**config.mk**
```make
export PLATFORM = ihp-sg13g2
export DESIGN_NAME = carrier_sequencer
export DESIGN_NICKNAME = d
export VERILOG_FILES = /design/src/rtl/carrier_pkg.sv /design/src/rtl/carrier_phase_acc.sv /design/src/rtl/carrier_sequencer.sv
export SDC_FILE = /design/constraint.sdc
export NUM_CORES = 1
export LEC_CHECK = 0
export ABC_AREA = 1
export BUFFER_PORTS_ARGS = -buffer_cell sg13g2_buf_2
export CAP_MARGIN = 25
export CORE_MARGIN = 22
export CORE_UTILIZATION = 35
export CTS_CLUSTER_DIAMETER = 60
export DETAILED_ROUTE_END_ITERATION = 8
export GPL_TIMING_DRIVEN = 0
export HOLD_SLACK_MARGIN = 0.1
export PLACE_DENSITY = 0.62
export SLEW_MARGIN = 30
export SYNTH_ARGS = -nofsm -noshare
export SYNTH_HDL_FRONTEND = slang
export SYNTH_HIERARCHICAL = 1
export SYNTH_SLANG_ARGS = --single-unit
export TNS_END_PERCENT = 5
```
**constraint.sdc**
```tcl
create_clock -name clk -period 4.3 [get_ports clk]
set_clock_uncertainty 0.1 [all_clocks]
set_input_delay 0.86 -clock clk [delete_from_list [all_inputs] [get_ports clk]]
set_output_delay 0.86 -clock clk [all_outputs]
set_load 0.02 [all_outputs]
```
**src/rtl/carrier_pkg.sv**
```systemverilog
// Shared types and default widths for the sin/cos carrier burst sequencer.
package carrier_pkg;

   typedef enum logic [1:0] {
      IDLE  = 2'd0,
      RUN   = 2'd1,
      DRAIN = 2'd2
   } state_t;

   localparam int CARRIER_ACC_W   = 16;
   localparam int CARRIER_ADDR_W  = 8;
   localparam int CARRIER_LEN_W   = 16;
   localparam int CARRIER_ROM_LAT = 1;

endpackage

```
**src/rtl/carrier_phase_acc.sv**
```systemverilog
// NCO phase accumulator: registered ROM address is the accumulator MSBs plus a phase offset.
// i_clear restarts from phase zero and issues that first address in the same edge.
module carrier_phase_acc #(
   parameter int ACC_W  = 16,
   parameter int ADDR_W = 8
) (
   input  logic              clk,
   input  logic              reset,
   input  logic              i_clear,
   input  logic              i_en,
   input  logic [ACC_W-1:0]  i_fcw,
   input  logic [ADDR_W-1:0] i_phase,
   output logic [ADDR_W-1:0] o_addr
);

   logic [ACC_W-1:0]  r_acc;
   logic [ADDR_W-1:0] r_addr;
   logic [ACC_W-1:0]  w_base;

   assign w_base = i_clear ? '0 : r_acc;
   assign o_addr = r_addr;

   always_ff @(posedge clk) begin
      if (reset) begin
         r_acc  <= '0;
         r_addr <= '0;
      end else if (i_clear || i_en) begin
         r_acc  <= w_base + i_fcw;
         r_addr <= w_base[ACC_W-1 -: ADDR_W] + i_phase;
      end
   end

endmodule

```
**src/rtl/carrier_sequencer.sv**
```systemverilog
// Burst controller for the sin/cos carrier ROMs: issues len phase-stepped addresses and
// tags the ROM outputs with valid/last after the ROM read latency.
//
//   state | meaning
//   IDLE  | waiting for start; configuration accepted here
//   RUN   | issuing one ROM address per cycle
//   DRAIN | all addresses issued, waiting for the last sample to leave the ROM
module carrier_sequencer
   import carrier_pkg::*;
#(
   parameter int ACC_W   = CARRIER_ACC_W,
   parameter int ADDR_W  = CARRIER_ADDR_W,
   parameter int LEN_W   = CARRIER_LEN_W,
   parameter int ROM_LAT = CARRIER_ROM_LAT
) (
   input  logic              clk,
   input  logic              reset,
   input  logic              cfg_valid,
   output logic              cfg_ready,
   input  logic [ACC_W-1:0]  cfg_fcw,
   input  logic [ADDR_W-1:0] cfg_phase,
   input  logic [LEN_W-1:0]  cfg_len,
   input  logic              start,
   input  logic              abort,
   output logic              busy,
   output logic              done,
   output logic [ADDR_W-1:0] rom_addr,
   output logic              sample_valid,
   output logic              sample_last
);

   state_t            r_state;
   state_t            w_next;
   logic [ACC_W-1:0]  r_fcw;
   logic [ADDR_W-1:0] r_phase;
   logic [LEN_W-1:0]  r_len;
   logic [LEN_W-1:0]  r_rem;
   logic [ROM_LAT:0]  r_vpipe;
   logic [ROM_LAT:0]  r_lpipe;
   logic              r_done;

   logic              w_cfg_acc;
   logic [ACC_W-1:0]  w_fcw;
   logic [ADDR_W-1:0] w_phase;
   logic [LEN_W-1:0]  w_len;
   logic              w_clear;
   logic              w_en;
   logic              w_issue;
   logic              w_last;
   logic              w_done_set;
   logic              w_flush;

   // A config accepted in the start cycle feeds the burst directly.
   assign w_cfg_acc = cfg_valid && (r_state == IDLE);
   assign w_fcw     = w_cfg_acc ? cfg_fcw   : r_fcw;
   assign w_phase   = w_cfg_acc ? cfg_phase : r_phase;
   assign w_len     = w_cfg_acc ? cfg_len   : r_len;
   assign w_issue   = w_clear || w_en;
   assign w_flush   = abort && (r_state != IDLE);

   always_comb begin
      w_next     = r_state;
      w_clear    = 1'b0;
      w_en       = 1'b0;
      w_last     = 1'b0;
      w_done_set = 1'b0;
      unique case (r_state)
         IDLE: begin
            if (start && !abort) begin
               if (w_len == '0) begin
                  w_done_set = 1'b1;
               end else begin
                  w_clear = 1'b1;
                  w_last  = (w_len == LEN_W'(1));
                  w_next  = w_last ? DRAIN : RUN;
               end
            end
         end
         RUN: begin
            if (abort) begin
               w_next = IDLE;
            end else begin
               w_en   = 1'b1;
               w_last = (r_rem == LEN_W'(1));
               if (w_last) w_next = DRAIN;
            end
         end
         DRAIN: begin
            if (abort) begin
               w_next = IDLE;
            end else if (r_lpipe[ROM_LAT]) begin
               w_next     = IDLE;
               w_done_set = 1'b1;
            end
         end
         default: w_next = IDLE;
      endcase
   end

   always_ff @(posedge clk) begin
      if (reset) begin
         r_state <= IDLE;
         r_fcw   <= '0;
         r_phase <= '0;
         r_len   <= '0;
         r_rem   <= '0;
         r_vpipe <= '0;
         r_lpipe <= '0;
         r_done  <= 1'b0;
      end else begin
         r_state <= w_next;
         r_done  <= w_done_set;
         if (w_cfg_acc) begin
            r_fcw   <= cfg_fcw;
            r_phase <= cfg_phase;
            r_len   <= cfg_len;
         end
         // r_rem counts addresses still to issue after the current one.
         if (w_clear) begin
            r_rem <= w_len - LEN_W'(1);
         end else if (w_en) begin
            r_rem <= r_rem - LEN_W'(1);
         end
         if (w_flush) begin
            r_vpipe <= '0;
            r_lpipe <= '0;
         end else begin
            r_vpipe <= {r_vpipe[ROM_LAT-1:0], w_issue};
            r_lpipe <= {r_lpipe[ROM_LAT-1:0], w_issue && w_last};
         end
      end
   end

   carrier_phase_acc #(
      .ACC_W  (ACC_W),
      .ADDR_W (ADDR_W)
   ) u_phase_acc (
      .clk     (clk),
      .reset   (reset),
      .i_clear (w_clear),
      .i_en    (w_en),
      .i_fcw   (w_fcw),
      .i_phase (w_phase),
      .o_addr  (rom_addr)
   );

   assign cfg_ready    = (r_state == IDLE);
   assign busy         = (r_state != IDLE);
   assign done         = r_done;
   assign sample_valid = r_vpipe[ROM_LAT];
   assign sample_last  = r_lpipe[ROM_LAT];

endmodule

```
; ---- Word level (Yosys, flattened, before mapping)
; Cells that the tools add are included.
[totals]
ff_bits = 87
inputBits = 45
out_inout_bits = 13
word_cells = 62
[op_classes]
n_addsub = 4
n_eq_ne = 8
mux = 28
reduce_logical = 12
[op_table]
columns = op, count
row1 = $mux 16, 5
row2 = $eq 16x1->1 const B, 2
row3 = $sub 16x1->16 const B, 2
row4 = $add 16x16->16, 1
row5 = $logic_not 16->1, 1
row6 = $mux 2, 7
row7 = $mux 1, 12
row8 = $add 8x8->8, 1
row9 = $mux 8, 1
row10 = $ne 3x3->1 const B, 2
row11 = $pmux 2 s3, 1
row12 = $logic_and 1x1->1, 4
row13 = $pmux 1 s2, 2
row14 = $reduce_and 4->1, 1
row15 = $reduce_bool 2->1, 2
row16 = $eq 2x1->1 const B, 1
row17 = $eq 2x2->1 const B, 1
row18 = $logic_not 2->1, 1
row19 = $ne 2x1->1 const B, 1
row20 = $ne 2x2->1 const B, 1
row21 = $reduce_or 2->1, 1
row22 = $logic_not 1->1, 1
row23 = $logic_or 1x1->1, 1

; ---- Logic depth before layout (Yosys ltp)
; Gate-level depths: netlist (run 1).
[depth]
word_depth = 9
ltp_mapped = 37
depth_no_buf = 33

; ---- Cells and area by module
; Netlist (run 1), hierarchy kept.
[by_module_without_submodules]
columns = module, instances, cells_per_inst, area_per_inst_um2, seq_area_each_um2
row1 = carrier_sequencer, 1, 491, 6747.7, 3086.3
row2 = carrier_phase_acc, 1, 260, 3296.7, 1175.7

; ---- Least setup slack after synthesis (run 1)
; OpenSTA, ideal clock, no wires.
[synth_path]
kind = input-to-reg
from = input port cfg_valid
to = register u_phase_acc.r_acc[14]
setup_ps = 118
arrival_time_ps = 3329
required_ps = 4082
path_slack_ps = 753
stages = 36
n_path_buf = 6
cell_sequence = buf_2 nand2_1 buf_4 buf_8 buf_8 o21ai_1 inv_1 nor2_2 nand2_1 nor3_1 nor2b_1 buf_4 buf_4 inv_8 nand3_1 o21ai_1 nand2_1 nand2_2 nand2_2 nand2_2 nand2_2 nand2_2 nand2_2 nand3_1 nand3_1 nand2_2 nand2_2 nand2_2 nand3_1 nand2_1 nand3_1 nand2_2 nand2_2 nand2_1 nor2b_2 nor2b_2
[synth_between]
elab_chain_cells = 8
word_cells_on_any_way = 10
[synth_rtl]
columns = item, line_no
row1 = start: declaration, carrier_sequencer.sv:18  ; input logic cfg_valid,
row2 = $logic_and 1x1->1 *, carrier_sequencer.sv:54  ; assign w_cfg_acc = cfg_valid && (r_state == IDLE);
row3 = $mux 16 *, --
row4 = $logic_not 16->1 *, carrier_sequencer.sv:70  ; if (w_len == '0) begin
row5 = $mux 1 *, carrier_sequencer.sv:70
row6 = $mux 1 *, carrier_sequencer.sv:69  ; if (start && !abort) begin
row7 = $mux 1 *, carrier_sequencer.sv:67  ; unique case (r_state)
row8 = net w_clear, carrier_sequencer.sv:46  ; logic w_clear;
row9 = $mux 16, carrier_phase_acc.sv:20  ; assign w_base = i_clear ? '0 : r_acc;
row10 = $add 16x16->16, carrier_phase_acc.sv:28  ; r_acc <= w_base + i_fcw;
row11 = end signal: assignment, carrier_phase_acc.sv:28
row12 = end: declaration, carrier_phase_acc.sv:16  ; logic [ACC_W-1:0] r_acc;
; The timed path passes the listed nets; every way through them passes the cells marked *.
; A chain may end at the register's enable or synchronous reset.

; ---- Worst setup path after layout (run 1)
[layout_path]
from = input port cfg_valid
to = register u_phase_acc.r_addr[7] (netlist: u_phase_acc/o_addr[7])
[layout_between]
elab_chain_cells = 8
word_cells_on_any_way = 10
[layout_rtl]
columns = item, line_no
row1 = $logic_and 1x1->1 *, carrier_sequencer.sv:54
row2 = $mux 16 *, --
row3 = $logic_not 16->1 *, carrier_sequencer.sv:70
row4 = $mux 1 *, carrier_sequencer.sv:70
row5 = $mux 1 *, carrier_sequencer.sv:69
row6 = $mux 1 *, carrier_sequencer.sv:67
row7 = net w_clear, carrier_sequencer.sv:46
row8 = $mux 16, carrier_phase_acc.sv:20
row9 = $add 8x8->8, carrier_phase_acc.sv:29  ; r_addr <= w_base[ACC_W-1 -: ADDR_W] + i_phase;
row10 = end signal: assignment, carrier_phase_acc.sv:29
row11 = end: declaration, carrier_phase_acc.sv:17  ; logic [ADDR_W-1:0] r_addr;
; Marked as above.

==> results of run 1 <==
## how the worst max path moves through the flow
stage | start | endpoint | slack (ns) | depth (start not counted)
after floorplan | cfg_valid | u_phase_acc/r_acc[14] | 0.75 | 36
after global placement | cfg_valid | u_phase_acc/o_addr[7] | 0.23 | 29
after detailed placement | cfg_valid | u_phase_acc/o_addr[7] | -0.83 | 35
after CTS | cfg_valid | u_phase_acc/o_addr[7] | 0.06 | 34
after global routing | cfg_valid | u_phase_acc/r_acc[15] | 0.01 | 41
final | cfg_valid | u_phase_acc/o_addr[7] | 0.33 | 34
## cell usage after synthesis (2+ instances only)
library cell | number | share of area
nand2_2 | 27 | 0.029
nor3_1 | 9 | 0.0081
nor2b_1 | 20 | 0.018
buf_1 | 20 | 0.014
nand3b_1 | 6 | 0.0076
buf_4 | 4 | 0.0058
nand3_1 | 38 | 0.034
buf_2 | 6 | 0.0054
a21oi_2 | 6 | 0.0087
nor2b_2 | 5 | 0.0063
dfrbpq_1 | 87 | 0.42
buf_8 | 4 | 0.0094
a22oi_1 | 2 | 0.0022
nand2_1 | 108 | 0.078
nand2b_1 | 44 | 0.040
a21oi_1 | 54 | 0.049
o21ai_1 | 79 | 0.071
tiehi | 2 | 0.0014
a221oi_1 | 2 | 0.0029
nor2_2 | 4 | 0.0043
nor2_1 | 99 | 0.072
xor2_1 | 10 | 0.014
nand4_1 | 2 | 0.0022
xnor2_1 | 28 | 0.040
inv_1 | 77 | 0.042
## cells in the final DEF (no fill, tap or decap), types with 16 or more instances in the layout
| master | count |
|---|---|
| nand2_1 | 107 |
| buf_1 | 41 |
| tiehi | 87 |
| dfrbpq_1 | 87 |
| nand2_2 | 28 |
| nor2_1 | 99 |
| inv_1 | 86 |
| o21ai_1 | 79 |
| nand2b_1 | 44 |
| xnor2_1 | 28 |
| nand3_1 | 38 |
| buf_16 | 16 |
| buf_2 | 64 |
| a21oi_1 | 54 |
| nor2b_1 | 20 |
## metal layers
layer	routed length, um	vias to the layer above
Metal1	-	2754
Metal4	347	0
Metal3	9650	50
Metal2	10700	2144
Metal5	0	-
## registers in the layout, summed over array words and instances, names as in the netlist
register	flops
r_len	16
r_rem	16
u_phase_acc/r_acc	16
r_state	2
done	1
r_vpipe	2
r_fcw	16
r_phase	8
r_lpipe	2
u_phase_acc/o_addr	8
## final cells by class
cell class	count	area (um2)	share of cell area
multi-input combinational	548	4970	0.406
sequential	87	4260	0.348
timing repair buffer	86	786	0.0641
clock buffer	17	749	0.0611
tie	87	631	0.0515
inverter	80	455	0.0371
buffer	34	356	0.0290
clock inverter	9	49.0	0.00400
## cells by family (layout without fill, tap and decap cells)
family                    Yosys count  after routing  share of synthesized area
and+or+nand+nor                   366            366                      0.304
xor gates and xnor gates           38             38                     0.0549
other                               2             87                    0.00145
AOI/OAI and AO/OA                 144            144                      0.135
DFF                                87             87                      0.424
buffers and inverters             114            226                     0.0804
## where the power goes
group	internal, mW	total (mW)	switching, mW
Clock	0.563	0.827	0.263
Sequential	1.18	1.21	0.0230
Combinational	0.163	0.408	0.245
## worst max-delay path: cells and delay by family
kind	cells	cell delay (ns)
XOR/XNOR	1	0.12
AND/OR/NAND/NOR	12	1.03
buffers and inverters	14	1.34
AO/OA/AOI/OAI	7	0.68
## through the flow
stage | TNS [ns] | hold WS (ns) | area, um2 | std cells
after CTS | 0 | 0.155 | 12200 | 947
after detailed placement | -7.67 | 0.148 | 11400 | 922
after floorplan | 0 | 0.146 | 10700 | 836
after global routing | 0 | 0.160 | 12300 | 948
after global placement | 0 | 0.150 | 11200 | 891
final | 0 | 0.158 | 12300 | 948
## what timing repair did
item / CTS / global route
pin swaps: 0 / 3
setup buffers: 0 / 1
gates cloned: 0 / 0
gates resized for setup: 8 / 12
endpoints found under the setup margin: 11 / 7
hold endpoints to repair: 0 / 0
==> flow_metrics.py, run 1 <==
metrics = {
    "detailed_routing": {
        "dr.pass1.iters": 4,
        "drc": 0,
        "first_iter_violations": 154,
        "vias_per_cell": 5.22,
        "wl_um": 20600,
        "wl_per_cell_um": 21.8,
        "final_antenna_net_count": 0,
        "vias": 4948,
    },
    "timing": {
        "finalSetupViolCount": 0,
        "grt_setup_unrepaired": "no",
        "hold_viol": 0,
        "finalCritPeriodShare": 0.922,
        "max_freq_mhz": 252,
        "relSlewSlack": 0.885,
        "slew_viol_final": 0,
        "setup_ws_ns": 0.334,
        "tightest_slew_ns": 0.288,
        "fanout_violations": 1,
        "period_needed_ns": 3.97,
    },
    "setup_path": {
        "crit_path_frequent_cell": "buf_4",
        "arrival_ns": 4.04,
        "startpoint_type": "primary input",
        "r2r-start": "r_state[0]",
        "crit_path_top_delay_cell": "o21ai_1",
        "crit_type": "in -> reg",
        "reg2reg_setup_slack_ns": 0.71,
        "endpoint_kind": "flop",
        "r2r_end": "u_phase_acc/o_addr[7]",
        "cp_data_required_time_ns": 4.38,
        "max_stage_delay_ns": 0.16,
        "worst_r2r_path_depth": 34,
        "worst-path-max-fanout": 8,
    },
    "clock_tree": {
        "cts.sinks": 87,
        "h-tree-depth": 4,
        "cts_tree": "done",
        "clockRootBuffer": "buf_8",
        "hold_buffers": 0,
        "clock_latency_ns": 0.30,
        "numCtsBuffers": 17,
        "clk_pin_slew_ns": 0.03,
        "clk_path_buf_depth": 2,
    },
    "global_routing": {
        "grt_pass1_wl_um": 32800,
        "overflow": 0,
        "use_metal2": 0.154,
        "grt_max_degree": 17,
        "grt_busiest_layer": "Metal2",
        "use_metal4": 0,
        "grt_antenna_before_repair": 0,
        "grt_pass1_vias": 5231,
        "metal3_usage": 0.107,
        "grt_usage": 0.0639,
    },
    "die": {
        "rows": 44,
        "n_tap_cell": 0,
        "die_w_um": 213,
        "start_util": 0.357,
        "die_h_um": 213,
        "ios": 58,
        "die_area_mm2": 0.0455,
        "core-area_mm2": 0.0281,
    },
    "cells_and_area": {
        "n_antenna_cell": 0,
        "syn2layout_area_growth_pct": 22.1,
        "fin_nets": 986,
        "nFillCells": 1819,
        "drive_above_1_share": 0.151,
        "fin_util": 0.436,
    },
    "job": {
        "drv_cap": 0,
    },
    "outcome": {
        "violations": "max-fanout violations",
        "status": "complete, but fails checks",
    },
    "yosys": {
        "syn_area_mm2": 0.0100,
        "synth-seq-cells": 87,
        "seq_area_frac_synth": 0.424,
        "ys_types": 33,
        "ys.warnings.count": 4,
        "synthCells": 751,
        "yosys_most_used_dff": "dfrbpq_1",
        "syn_avg_cell_area_um2": 13.4,
    },
    "min_path": {
        "worstHoldPathCells": 1,
        "min-delay-start": "r_lpipe[0]",
        "min_to": "r_lpipe[1]",
        "hp-class": "reg -> reg",
    },
    "placement": {
        "place_ws_ns": -0.834,
        "hpwl_um": 16600,
        "routabilityCongestion": 0.485,
        "port_buffers": 55,
    },
    "power_and_ir_drop": {
        "cellLeakagePower_nw": 1040,
        "vdd.ir_drop.worst_mv": 2.68,
        "power_mw": 2.44,
        "power_density_mw_per_mm2": 199,
    },
}
No activity file was read; power rests on OpenSTA's default activity.
==> run 2: changes to the inputs <==
- CTS_BUF_LIST: unset -> sg13g2_buf_16
- SLEW_MARGIN: 30 -> unset
==> run 2 against run 1 <==
  * Maximum frequency decreased by 1.3%
  * Clock-buffer cell count unchanged
  * Critical path depth increased by 7
  * The flow still finishes with violations (max-fanout violations)
  * Highest routed layer unchanged
==> flow_metrics.py, run 2 (same netlist as run 1, synthesis figures left out) <==
metrics = {
    "die": {
        "die_h_um": 213,
        "n_tap_cell": 0,
        "die_area_mm2": 0.0455,
        "ios": 58,
        "rows": 44,
        "start_util": 0.357,
        "core-area_mm2": 0.0281,
        "die_w_um": 213,
    },
    "setup_path": {
        "r2r_end": "u_phase_acc/r_acc[14]",
        "r2r-start": "r_state[0]",
        "cp_data_required_time_ns": 4.30,
        "startpoint_type": "primary input",
        "endpoint_kind": "flop",
        "arrival_ns": 4.02,
        "max_stage_delay_ns": 0.15,
        "worst-path-max-fanout": 8,
        "crit_path_top_delay_cell": "nand3_1",
        "crit_type": "in -> reg",
        "worst_r2r_path_depth": 41,
        "crit_path_frequent_cell": "nand2_2",
        "reg2reg_setup_slack_ns": 0.73,
    },
    "clock_tree": {
        "cts_tree": "done",
        "h-tree-depth": 4,
        "clockRootBuffer": "buf_16",
        "cts.sinks": 87,
        "clk_pin_slew_ns": 0.02,
        "numCtsBuffers": 17,
        "clock_latency_ns": 0.22,
        "clk_path_buf_depth": 2,
    },
    "timing": {
        "slew_viol_final": 0,
        "tightest_slew_ns": 0.289,
        "period_needed_ns": 4.02,
        "tns_ns": 0,
        "finalSetupViolCount": 0,
        "fanout_violations": 1,
        "relSlewSlack": 0.885,
        "max_freq_mhz": 249,
        "hold_viol": 0,
        "finalCritPeriodShare": 0.934,
        "timing.hold.ws_ns": 0.155,
    },
    "placement": {
        "routabilityCongestion": 0.485,
        "hpwl_um": 16600,
        "placed_area_mm2": 0.0114,
        "port_buffers": 55,
    },
    "cells_and_area": {
        "seq_area_mm2": 0.00426,
        "layout_common_cells": "105 x nand2_1, 99 x nor2_1, 87 x dfrbpq_1, 87 x tiehi, 86 x inv_1",
        "drive_above_1_share": 0.153,
        "n_antenna_cell": 0,
        "design_area_mm2": 0.0123,
        "final_common_cell": "nand2_1",
        "fin_nets": 990,
        "nFillCells": 1815,
        "syn2layout_area_growth_pct": 22.7,
        "multi_input_area_mm2": 0.00498,
    },
    "power_and_ir_drop": {
        "power_density_mw_per_mm2": 199,
        "cellLeakagePower_nw": 1040,
        "vdd.ir_drop.worst_mv": 2.69,
    },
    "detailed_routing": {
        "wl_um": 20700,
        "final_antenna_net_count": 0,
        "vias_per_cell": 5.20,
        "vias": 4947,
        "first_iter_violations": 193,
        "drc": 0,
        "dr.pass1.iters": 4,
        "wl_per_cell_um": 21.7,
    },
    "job": {
        "drv_cap": 0,
    },
    "min_path": {
        "worstHoldPathCells": 1,
        "hp-class": "reg -> reg",
        "min-delay-start": "r_lpipe[0]",
        "min_to": "r_lpipe[1]",
    },
    "global_routing": {
        "grt_max_degree": 17,
        "grt_usage": 0.0640,
        "grt_antenna_before_repair": 0,
        "overflow": 0,
        "grt_pass1_wl_um": 32800,
        "grt_pass1_vias": 5237,
    },
    "outcome": {
        "status": "complete, but fails checks",
        "violations": "max-fanout violations",
    },
}
run 2: per-layer routing:
layer   up-vias  track usage  routed length, um
Metal2     2125        0.154              10300
Metal3       64        0.107               9700
Metal5        -            0                  0
Metal1     2758            -                  -
Metal4        0            0                659
run 2: critical path, delay by kind of cell:
kind	cells	cell delay [ns]
simple gates	28	1.94
buf+inv	12	1.08
compound gates	1	0.09
run 2: final cells by class:
cell class                 instances  share of cell area
inverter                          80              0.0370
clock buffer                      17              0.0626
sequential                        87               0.346
clock inverter                     9             0.00398
tie                               87              0.0513
multi-input combinational        548               0.404
timing repair buffer              90              0.0661
buffer                            34              0.0290
run 2: how the worst max path moves through the flow:
| stage | endpoint | start | slack (ns) | depth (start not counted) |
|---|---|---|---|---|
| after floorplan | u_phase_acc/r_acc[14] | cfg_valid | 0.75 | 36 |
| after global placement | u_phase_acc/o_addr[7] | cfg_valid | 0.23 | 29 |
| after detailed placement | u_phase_acc/o_addr[7] | cfg_valid | -0.83 | 35 |
| after CTS | u_phase_acc/r_acc[14] | cfg_valid | 0.03 | 38 |
| after global routing | u_phase_acc/r_acc[14] | cfg_valid | -0.007 | 41 |
| final | u_phase_acc/r_acc[14] | cfg_valid | 0.28 | 41 |
run 2: repair_timing:
item	in CTS	in global routing
hold buffers	0	0
pin swaps	0	8
cloned	0	0
gates resized for setup	11	12
setup buffers	0	5
setup endpoints to repair	13	7
run 2: power breakdown:
part | switching [mW] | total [mW] | internal [mW]
registers | 0.0231 | 1.21 | 1.19
logic | 0.245 | 0.409 | 0.164
clock network | 0.262 | 0.839 | 0.576
total | 0.530 | 2.46 | 1.93
run 2: stage by stage:
| stage | cells | power, mW | setup WS [ns] | utilization |
|---|---|---|---|---|
| 2_1_floorplan | 836 | 1.51 | 0.753 | - |
| 5_1_grt | 952 | 2.56 | -0.00691 | 0.438 |
| 4_1_cts | 947 | 2.47 | 0.0336 | 0.435 |
| 3_3_place_gp | 891 | 1.60 | 0.233 | 0.397 |
| 3_5_place_dp | 922 | 1.62 | -0.834 | 0.405 |
| 6_report | 952 | 2.46 | 0.284 | 0.438 |
==> run 3: changes to the inputs <==
- CORE_ASPECT_RATIO: unset -> 1.25
==> run 3 against run 2 <==
  * The flow still finishes with violations (max-fanout violations)
  * Largest cell class unchanged
  * Total power rose by 0.27%
  * Register-to-register slack worse by 0.06 ns
  * Final cell count rose by 0.21%
==> flow_metrics.py, run 3 (same netlist as run 1, synthesis figures left out) <==
metrics = {
    "setup_path": {
        "crit_path_top_delay_cell": "nand3_1",
        "arrival_ns": 4.06,
        "r2r-start": "r_state[0]",
        "max_stage_delay_ns": 0.16,
        "cp_data_required_time_ns": 4.30,
        "endpoint_kind": "flop",
        "crit_buf_inv": 14,
        "crit_type": "in -> reg",
        "worst-path-max-fanout": 8,
        "crit_family": "buffers and inverters",
        "crit_start": "cfg_valid",
        "crit_path_frequent_cell": "nand2_2",
        "startpoint_type": "primary input",
    },
    "timing": {
        "fanout_violations": 1,
        "relSlewSlack": 0.889,
        "max_freq_mhz": 247,
        "period_needed_ns": 4.05,
        "hold_viol": 0,
        "finalCritPeriodShare": 0.943,
        "slew_viol_final": 0,
        "finalSetupViolCount": 0,
        "tightest_slew_ns": 0.279,
        "grt_setup_unrepaired": "no",
    },
    "die": {
        "start_util": 0.359,
        "ios": 58,
        "core-area_mm2": 0.0280,
        "n_tap_cell": 0,
        "rows": 49,
        "die_w_um": 196,
        "die_h_um": 233,
        "die_area_mm2": 0.0456,
    },
    "min_path": {
        "min-delay-start": "r_lpipe[0]",
        "hp-class": "reg -> reg",
    },
    "global_routing": {
        "grt_pass1_vias": 5079,
        "grt_max_degree": 17,
        "grt_pass1_wl_um": 32500,
        "grt_usage": 0.0632,
        "grt_antenna_before_repair": 0,
        "overflow": 0,
    },
    "clock_tree": {
        "numCtsBuffers": 17,
        "cts_tree": "done",
        "clock_latency_ns": 0.22,
        "cts.sinks": 87,
        "clk_path_buf_depth": 2,
        "h-tree-depth": 4,
        "clk_pin_slew_ns": 0.03,
        "clockRootBuffer": "buf_16",
    },
    "detailed_routing": {
        "drc": 0,
        "vias_per_cell": 5.34,
        "first_iter_violations": 171,
        "wl_per_cell_um": 22.0,
        "wl_um": 21000,
        "final_antenna_net_count": 0,
        "vias": 5093,
        "dr.pass1.iters": 4,
    },
    "placement": {
        "hpwl_um": 17100,
        "placed_area_mm2": 0.0114,
        "port_buffers": 55,
        "routabilityCongestion": 0.506,
    },
    "cells_and_area": {
        "design_area_mm2": 0.0123,
        "n_antenna_cell": 0,
        "syn2layout_area_growth_pct": 22.8,
        "drive_above_1_share": 0.152,
        "final_common_cell": "nand2_1",
        "layout_common_cells": "106 x nand2_1, 99 x nor2_1, 87 x dfrbpq_1, 87 x tiehi, 86 x inv_1",
        "fin_nets": 992,
        "nFillCells": 1794,
    },
    "power_and_ir_drop": {
        "p_int_mw": 1.93,
        "cellLeakagePower_nw": 1030,
        "seqPwrFrac": 0.490,
        "pwr-share-clk": 0.344,
        "power_density_mw_per_mm2": 200,
        "p_sw_mw": 0.536,
        "switching_share": 0.218,
        "vdd.ir_drop.worst_mv": 2.55,
        "power_mw": 2.46,
        "combPwrFrac": 0.166,
    },
    "job": {
        "drv_cap": 0,
    },
    "outcome": {
        "status": "complete, but fails checks",
        "violations": "max-fanout violations",
    },
}
-- run 3: what timing repair did --
item,CTS,global route
pin swaps,0,10
resized for setup,10,13
setup buffers,0,7
gates cloned,0,0
setup endpoints to repair,13,8
hold buffers,0,0
-- run 3: layout make-up --
type	count	area (um2)	share of cell area
tie	87	631	0.0512
clock buffer	17	771	0.0625
timing repair buffer	92	820	0.0665
inverter	80	455	0.0369
multi-input combinational	548	4980	0.404
buffer	34	370	0.0300
sequential	87	4260	0.345
clock inverter	9	49.0	0.00397
-- run 3: path summary, 6_finish.rpt --
kind                      endpoint  slack (ns)  cells past startpoint
max          u_phase_acc/r_acc[14]        0.25                     38
min                     r_lpipe[1]        0.16                      1
max reg2reg  u_phase_acc/r_acc[14]        0.67                     41
min reg2reg             r_lpipe[1]        0.16                      1
-- run 3: worst register-to-register path, delay by kind of cell, from the launching register on --
kind / cells / stage delay (ns)
AOI/OAI and AO/OA: 2 / 0.20
buffers and inverters: 12 / 1.00
DFF: 1 / 0.19
and+or+nand+nor: 27 / 2.02
-- run 3: metrics by stage --
stage / hold WS [ns] / instances / TNS [ns] / utilization / setup slack [ns]
final: 0.160 / 954 / 0 / 0.441 / 0.247
after global routing: 0.173 / 954 / 0 / 0.441 / 0.00831
after CTS: 0.159 / 947 / 0 / 0.436 / 0.00575
after detailed placement: 0.157 / 922 / -7.56 / 0.407 / -0.828
after global placement: 0.148 / 891 / 0 / 0.399 / 0.191
after floorplan: 0.146 / 836 / 0 / - / 0.753
-- run 3: per-layer routing --
layer | GRT usage | up-vias | wire [um]
Metal1 | - | 2777 | -
Metal2 | 0.176 | 2194 | 12000
Metal3 | 0.0869 | 122 | 8040
Metal4 | 0.00127 | 0 | 939
Metal5 | 0 | - | 0
-- run 3: power by group through the flow --
stage / registers [mW] / logic, mW / clock network [mW]
detailed placement: 1.22 / 0.400 / 0
finish: 1.21 / 0.409 / 0.846
floorplan: 1.21 / 0.293 / 0
global route: 1.21 / 0.460 / 0.893
global placement: 1.21 / 0.384 / 0
CTS: 1.21 / 0.403 / 0.861
